[config.mk]
export PLATFORM = ihp-sg13g2
export DESIGN_NAME = spi_master
export DESIGN_NICKNAME = d
export VERILOG_FILES = /design/src/rtl/spi_master.sv
export SDC_FILE = /design/constraint.sdc
export NUM_CORES = 1
export LEC_CHECK = 0
export ABC_AREA = 0
export BUFFER_PORTS_ARGS = -buffer_cell sg13g2_buf_2
export CAP_MARGIN = 0
export CORE_MARGIN = 24
export CORE_UTILIZATION = 52
export DETAILED_ROUTE_END_ITERATION = 8
export GPL_TIMING_DRIVEN = 0
export PLACE_DENSITY_LB_ADDON = 0.3
export RECOVER_POWER = 25
export SLEW_MARGIN = 20
export SYNTH_ARGS = -nofsm -noshare
export SYNTH_HDL_FRONTEND = slang
export SYNTH_SLANG_ARGS = --single-unit
[constraint.sdc]
create_clock -name CLK -period 1.2 [get_ports CLK]
set_input_delay 0.36 -clock CLK [delete_from_list [all_inputs] [get_ports CLK]]
set_output_delay 0.36 -clock CLK [all_outputs]
set_load 0.05 [all_outputs]
[src/rtl/spi_master.sv]
// spi_master: single-byte SPI master, MSB first, mode selected by MODE={CPOL,CPHA}.
//
// Ports
//   CLK        system clock, all logic on posedge
//   reset      synchronous active-high reset
//   start      transfer request, sampled only while busy=0
//   data_in    byte to transmit, latched when start is accepted
//   MISO       serial data from the slave
//   SCLK       SPI clock (idles at CPOL)
//   MOSI       serial data to the slave
//   CS         chip select, active low
//   busy       high from start acceptance until the done cycle
//   done       one-cycle pulse when rx is valid
//   rx         last received byte
//   state_dbg  current FSM state encoding, for observation only
//
// Handshake: start is a level request. It is accepted on any posedge where
// busy=0 (IDLE or the DONE cycle); data_in is captured on that same edge.
// While busy=1 start is ignored. done pulses for exactly one cycle, in the
// same cycle busy falls, and rx is valid from that cycle until the next done
// or reset.
module spi_master #(
  parameter logic [1:0] MODE     = 2'd2,
  parameter int         HALF_DIV = 4,
  parameter int         CS_GAP   = 2
) (
  input  logic       CLK,
  input  logic       reset,
  input  logic       start,
  input  logic [7:0] data_in,
  input  logic       MISO,
  output logic       SCLK,
  output logic       MOSI,
  output logic       CS,
  output logic       busy,
  output logic       done,
  output logic [7:0] rx,
  output logic [2:0] state_dbg
);

  localparam logic CPOL = MODE[1];
  localparam logic CPHA = MODE[0];

  // One counter serves both the CS gaps and the SCLK half-periods.
  localparam int CNT_MAX = (HALF_DIV > CS_GAP) ? HALF_DIV : CS_GAP;
  localparam int CNT_W   = $clog2(CNT_MAX + 1);
  localparam logic [CNT_W-1:0] HD_LAST  = CNT_W'(HALF_DIV - 1);
  localparam logic [CNT_W-1:0] GAP_LAST = CNT_W'(CS_GAP - 1);

  typedef enum logic [2:0] {
    IDLE  = 3'd0,
    SETUP = 3'd1,
    XFER  = 3'd2,
    HOLD  = 3'd3,
    DONE  = 3'd4
  } state_t;

  state_t           state, state_n;
  logic [CNT_W-1:0] cnt, cnt_n;
  logic [3:0]       edge_cnt, edge_cnt_n;   // SCLK edges already produced
  logic [7:0]       tx_shift, tx_shift_n;
  logic [7:0]       rx_shift, rx_shift_n;
  logic             sclk_n, mosi_n, cs_n, busy_n, done_n;
  logic [7:0]       rx_n;
  logic             leading;                // next edge is a leading edge

  // Edges 1,3,..,15 are leading; edge_cnt counts completed edges, so the
  // upcoming edge is leading when edge_cnt is even.
  assign leading   = ~edge_cnt[0];
  assign state_dbg = state;

  always_ff @(posedge CLK) begin
    if (reset) begin
      state    <= IDLE;
      cnt      <= '0;
      edge_cnt <= '0;
      tx_shift <= '0;
      rx_shift <= '0;
      SCLK     <= CPOL;
      MOSI     <= 1'b0;
      CS       <= 1'b1;
      busy     <= 1'b0;
      done     <= 1'b0;
      rx       <= '0;
    end else begin
      state    <= state_n;
      cnt      <= cnt_n;
      edge_cnt <= edge_cnt_n;
      tx_shift <= tx_shift_n;
      rx_shift <= rx_shift_n;
      SCLK     <= sclk_n;
      MOSI     <= mosi_n;
      CS       <= cs_n;
      busy     <= busy_n;
      done     <= done_n;
      rx       <= rx_n;
    end
  end

  always_comb begin
    state_n    = state;
    cnt_n      = cnt;
    edge_cnt_n = edge_cnt;
    tx_shift_n = tx_shift;
    rx_shift_n = rx_shift;
    sclk_n     = SCLK;
    mosi_n     = MOSI;
    cs_n       = CS;
    busy_n     = busy;
    done_n     = 1'b0;
    rx_n       = rx;

    case (state)
      // DONE behaves like IDLE for start acceptance, which gives a single
      // CS-high cycle between back-to-back transfers.
      IDLE, DONE: begin
        sclk_n  = CPOL;
        cs_n    = 1'b1;
        mosi_n  = 1'b0;
        busy_n  = 1'b0;
        state_n = IDLE;
        if (start) begin
          state_n    = SETUP;
          cnt_n      = '0;
          edge_cnt_n = '0;
          tx_shift_n = data_in;
          rx_shift_n = '0;
          cs_n       = 1'b0;
          busy_n     = 1'b1;
          // CPHA=0 must present bit 7 before the first (sampling) edge.
          mosi_n     = (CPHA == 1'b0) ? data_in[7] : 1'b0;
        end
      end

      SETUP: begin
        if (cnt == GAP_LAST) begin
          state_n = XFER;
          cnt_n   = '0;
        end else begin
          cnt_n = cnt + 1'b1;
        end
      end

      XFER: begin
        if (cnt == HD_LAST) begin
          cnt_n      = '0;
          sclk_n     = ~SCLK;
          edge_cnt_n = edge_cnt + 1'b1;
          // MISO is taken on the CLK edge that toggles SCLK, i.e. the value
          // present just before the SCLK edge.
          if (CPHA == 1'b0) begin
            if (leading) begin
              rx_shift_n = {rx_shift[6:0], MISO};
            end else if (edge_cnt != 4'd15) begin
              // bit 7 went out with CS; trailing edges 2..14 send bits 6..0
              mosi_n     = tx_shift[6];
              tx_shift_n = {tx_shift[6:0], 1'b0};
            end
          end else begin
            if (leading) begin
              mosi_n     = tx_shift[7];
              tx_shift_n = {tx_shift[6:0], 1'b0};
            end else begin
              rx_shift_n = {rx_shift[6:0], MISO};
            end
          end
          if (edge_cnt == 4'd15) begin
            state_n = HOLD;
          end
        end else begin
          cnt_n = cnt + 1'b1;
        end
      end

      HOLD: begin
        if (cnt == GAP_LAST) begin
          state_n = DONE;
          cnt_n   = '0;
          cs_n    = 1'b1;
          mosi_n  = 1'b0;
          busy_n  = 1'b0;
          done_n  = 1'b1;
          rx_n    = rx_shift;
        end else begin
          cnt_n = cnt + 1'b1;
        end
      end

      default: begin
        state_n = IDLE;
      end
    endcase
  end

endmodule

## Word level (Yosys, flattened, before mapping)

Cells that the tools add are included.

- Flip-flop bits (word level): 38
- Bits of input ports: 12
- Output and inout bits: 16

- $add $sub $neg: 2
- Equality and inequality tests: 16
- Mux-type cells: 36
- Bitwise logic cells: 2
- Reduce and logical (&&, ||, !) cells: 17

Operators by type and width:

| cell | number |
|---|---|
| $mux W7 | 4 |
| $mux W8 | 3 |
| $mux W3 | 7 |
| $ne A2 B2 Y1 const B | 8 |
| $pmux W8 S2 | 1 |
| $pmux W7 S2 | 1 |
| $pmux W3 S4 | 1 |
| $mux W1 | 11 |
| $reduce_and A5 Y1 | 2 |
| $eq A3 B2 Y1 const B | 3 |
| $pmux W3 S3 | 1 |
| $mux W4 | 2 |
| $pmux W4 S2 | 1 |
| $reduce_and A2 Y1 | 4 |
| $reduce_and A4 Y1 | 2 |
| $eq A3 B1 Y1 const B | 2 |
| $pmux W1 S2 | 3 |
| $reduce_bool A3 Y1 | 2 |
| $reduce_or A2 Y1 | 3 |
| $add A4 B1 Y4 const B | 1 |
| $eq A4 B4 Y1 const B | 1 |
| $ne A4 B4 Y1 const B | 1 |
| $reduce_bool A2 Y1 | 2 |
| $add A3 B1 Y3 const B | 1 |
| other kinds (5) | 6 |

## Logic depth before layout (Yosys ltp)

- Word-level depth: 5
- Depth in mapped cells: 6
- Depth with buffers taken out: 4

## Worst setup path after synthesis

OpenSTA, ideal clock, no wires.

- Path kind: reg-to-reg
- Start: register state[1] (netlist: state_dbg[1])
- End: register tx_shift[1]
- Arrival: 1.213 ns
- Required time: 1.078 ns
- Slack: -0.135 ns
- Cell stages (with the launch flop): 6
- Path buffers: 1
- Path through: dfrbpq_1 > nor2b_2 > nand3b_1 > a22oi_1 > buf_4 > mux2_1

- Longest elaborated chain between the ends: 4

Ends and longest elaborated chain:

| element | RTL line | RTL |
|---|---|---|
| start: declaration | 58 | `state_t state, state_n;` |
| start signal: assignment | 86 | `state <= state_n;` |
| $eq A3 B3 Y1 or $logic_not A3 Y1 (tied branches) | 113 | `case (state)` |
| $reduce_or A2 Y1 | 113 |  |
| $ne A2 B2 Y1 (no line) or $reduce_bool A2 Y1 (tied branches) | -- |  |
| $reduce_and A5 Y1 (no line) | -- |  |
| end signal: assignment | 89 | `tx_shift <= tx_shift_n;` |
| end: declaration | 61 | `logic [7:0] tx_shift, tx_shift_n;` |

Parallel ways exist; a longest one is shown, timed or not.
A chain may end at the register's enable or synchronous reset.

## Final worst setup path

- Start: register state[1] (netlist: state_dbg[1])
- End: register rx_shift[2]

- Longest elaborated chain between the ends: 4

Ends and longest elaborated chain:

| element | RTL line | RTL |
|---|---|---|
| $eq A3 B3 Y1 or $logic_not A3 Y1 (tied branches) | 113 |  |
| $reduce_or A2 Y1 | 113 |  |
| $ne A2 B2 Y1 (no line) or $reduce_bool A2 Y1 (tied branches) | -- |  |
| $reduce_and A4 Y1 (no line) | -- |  |
| end signal: assignment | 90 | `rx_shift <= rx_shift_n;` |
| end: declaration | 62 | `logic [7:0] rx_shift, rx_shift_n;` |

Parallel ways exist; a longest one is shown, timed or not.

==> results.json <==
{
  "cp.arrival_ps": 1290,
  "cts_root_buffer": "buf_4",
  "outcome": "complete, no violations",
  "avgSynthCellArea_um2": 16.0,
  "power_leakage_nw": 144,
  "gr-total-overflow": 0,
  "diodes": 0,
  "drive_gt1_frac": 0.176,
  "slew_violations": 0,
  "synth_mux_area_frac": 0.0352,
  "grt_start_max_net_pins": 9,
  "clk_latency_ps": 230,
  "tightest_slew_ps": 234,
  "max_freq_mhz": 843,
  "design.portCount": 28,
  "synthSimpleGateAreaFrac": 0.261,
  "grt-busiest-layer": "Metal2",
  "nFillCells": 334,
  "ys_types": 29,
  "nNetsFinal": 336,
  "place.detailed.hpwl_mm": 5.56,
  "syn_inst": 225,
  "hold_viol_final": 0,
  "crit_path_end_kind": "register",
  "ys_seq_area_frac": 0.516,
  "p_comb_frac": 0.315,
  "port_buffers": 26,
  "multi_input_area_um2": 1610,
  "cts_max_path_buffers": 2,
  "viasPerCell": 5.88,
  "die_w_um": 131,
  "slew-limit-headroom": 0.907,
  "grtUsagemetal2": 0.155,
  "yosysWarningCount": 1,
  "cp_cell_sequence": "nor2b_2, buf_8, nand3b_1, buf_2, a22oi_1, buf_4, o21ai_1",
  "detail_route.first_pass.iterations": 4,
  "p_int_w": 0.00278,
  "vias": 1933,
  "path_clk_slew_ps": 40,
  "fin_util": 0.702,
  "hp-class": "in -> reg",
  "critPathRequiredTime_ps": 1300,
  "pre_cts_slack_ps": -368,
  "cp_num_buf_inv": 3,
  "synth-compound-area-share": 0.139,
  "globalRoutemetal3Util": 0.0924,
  "critPathTopFamily": "buffers and inverters",
  "critPathSlowestCell": "dfrbpq_2",
  "place.gp.congestion": 0.499,
  "drv_fanout": 0,
  "power_density_nw_per_um2": 826,
  "cts.sinks": 38,
  "dr.first_iter.drc_count": 161,
  "critical_path_class": "reg -> reg",
  "cpPeakStageDelay_ps": 210,
  "synth_comb_area_leader": "simple AND/OR/NAND/NOR gates",
  "setup_ws_ps": 14.2,
  "nWellTaps": 0,
  "start_kind": "register",
  "p_switching_w": 0.00105,
  "wl_mm": 7.62,
  "final_cell_mix": "38 x tiehi, 37 x buf_1, 36 x nand2_1, 32 x dfrbpq_1, 23 x a21oi_1",
  "ys_ff_latch": 38,
  "syn_area_um2": 3610,
  "peakVddDrop_uv": 5090,
  "grt_pass1_vias": 1873,
  "seq_power_share": 0.520,
  "final_antenna_net_count": 0,
  "placed_area_um2": 4210,
  "rows": 21,
  "cp_max_fo": 8,
  "finalClockSkew_ps": 6.94,
  "cap_violations": 0,
  "use_metal4": 0.00106,
  "drt-wirelength-per-cell_um": 23.1,
  "synthXorXnorAreaFrac": 0.00403,
  "cts_tree": "built",
  "seqCellArea_um2": 1870,
  "start_util": 0.547,
  "h-tree-depth": 3,
  "period_share": 0.988,
  "final_common_cell": "tiehi",
  "setup_violations": 0,
  "area.growth.synth_to_final_pct": 28.4,
  "final_cell_area_um2": 4630,
  "die_h_um": 131,
  "clkPwrFrac": 0.164,
  "coreArea_um2": 6590,
  "antenna_found_initial": 0,
  "drc": 0,
  "swShare": 0.275,
  "finalCriticalPeriod_ps": 1190,
  "die_area_um2": 17200,
  "grt_usage": 0.0602,
  "grt_pass1_wl_mm": 11.8,
  "cts-buffers-inserted": 9
}
[path summary, 6_finish.rpt]
check	startpoint	end	slack (ps)	cells past startpoint
worst min register to register	rx[0]	rx[0]	300	2
worst max-delay path	state_dbg[1]	rx_shift[2]	10	7
worst min-delay path	data_in[0]	tx_shift[0]	290	3
worst max register to register	state_dbg[1]	rx_shift[2]	10	7
[synth_stat cells]
cell type / instances / share of area
a21oi_1: 23 / 0.058
and2_1: 3 / 0.0075
or2_1: 4 / 0.010
xnor2_1: 1 / 0.0040
or2_2: 1 / 0.0030
buf_4: 1 / 0.0040
nand3b_1: 3 / 0.011
a21o_1: 2 / 0.0070
nand2_1: 37 / 0.074
nor3_1: 8 / 0.020
nor4_2: 2 / 0.012
or4_1: 1 / 0.0040
nand2b_1: 5 / 0.013
tiehi: 1 / 0.0020
nor2b_2: 1 / 0.0035
a221oi_1: 3 / 0.012
nor2b_1: 11 / 0.028
mux2_1: 7 / 0.035
dfrbpq_1: 38 / 0.52
nor2_1: 7 / 0.014
a22oi_1: 4 / 0.012
inv_1: 5 / 0.0075
nor4_1: 2 / 0.0060
and3_1: 1 / 0.0035
buf_1: 10 / 0.020
nand3_1: 19 / 0.048
buf_2: 4 / 0.010
and4_1: 1 / 0.0040
o21ai_1: 20 / 0.050
[sequential cells by signal, summed over array words and instances, names as in the netlist]
| name | cells |
|---|---|
| rx | 8 |
| rx_shift | 8 |
| tx_shift | 7 |
| edge_cnt | 4 |
| cnt | 3 |
| state_dbg | 3 |
| CS | 1 |
| MOSI | 1 |
| SCLK | 1 |
| busy | 1 |
| done | 1 |
[stage by stage]
stage,std cells,hold WS [ps],total power (W),TNS (ps)
CTS,321,283,0.00366,0
detailed placement,302,286,0.00299,-6560
global placement,288,278,0.00293,-2630
global route,329,273,0.00399,-101
finish,329,295,0.00383,0
floorplan,262,272,0.00271,-25.0
[layout make-up]
class,count,area share
buffer,14,0.0290
clock buffer,14,0.0361
clock inverter,2,0.00235
inverter,5,0.00588
multi-input combinational,166,0.349
sequential,38,0.404
tie,38,0.0596
timing repair buffer,52,0.114
[routing by layer]
metal / routed length, um / part of all wire
Metal5: 0 / 0
Metal4: 452 / 0.059
Metal3: 3380 / 0.44
Metal2: 3780 / 0.50
[cells by family after synthesis]
family                    Yosys count
muxes                               7
AOI/OAI and AO/OA                  52
DFF                                38
xor gates and xnor gates            1
buffers and inverters              20
other                               1
and+or+nand+nor                   106
[timing repair]
action,in CTS,in global routing
hold buffers,0,0
resized for setup,15,21
pin swaps,2,5
setup buffers,3,9
setup endpoints to repair,33,33
[tightest hold or removal path: cells and delay by family]
family	cells	cell delay, ps
compound gates	1	40
buf+inv	1	60
simple gates	1	30
[power groups by stage]
stage / sequential, W / clock (W) / combinational (W)
2_1_floorplan: 0.00209 / 0 / 0.000616
3_3_place_gp: 0.00202 / 0 / 0.000916
3_5_place_dp: 0.00202 / 0 / 0.000971
4_1_cts: 0.00200 / 0.000649 / 0.00101
5_1_grt: 0.00200 / 0.000699 / 0.00129
6_report: 0.00199 / 0.000629 / 0.00121
No activity file was read; power rests on OpenSTA's default activity.
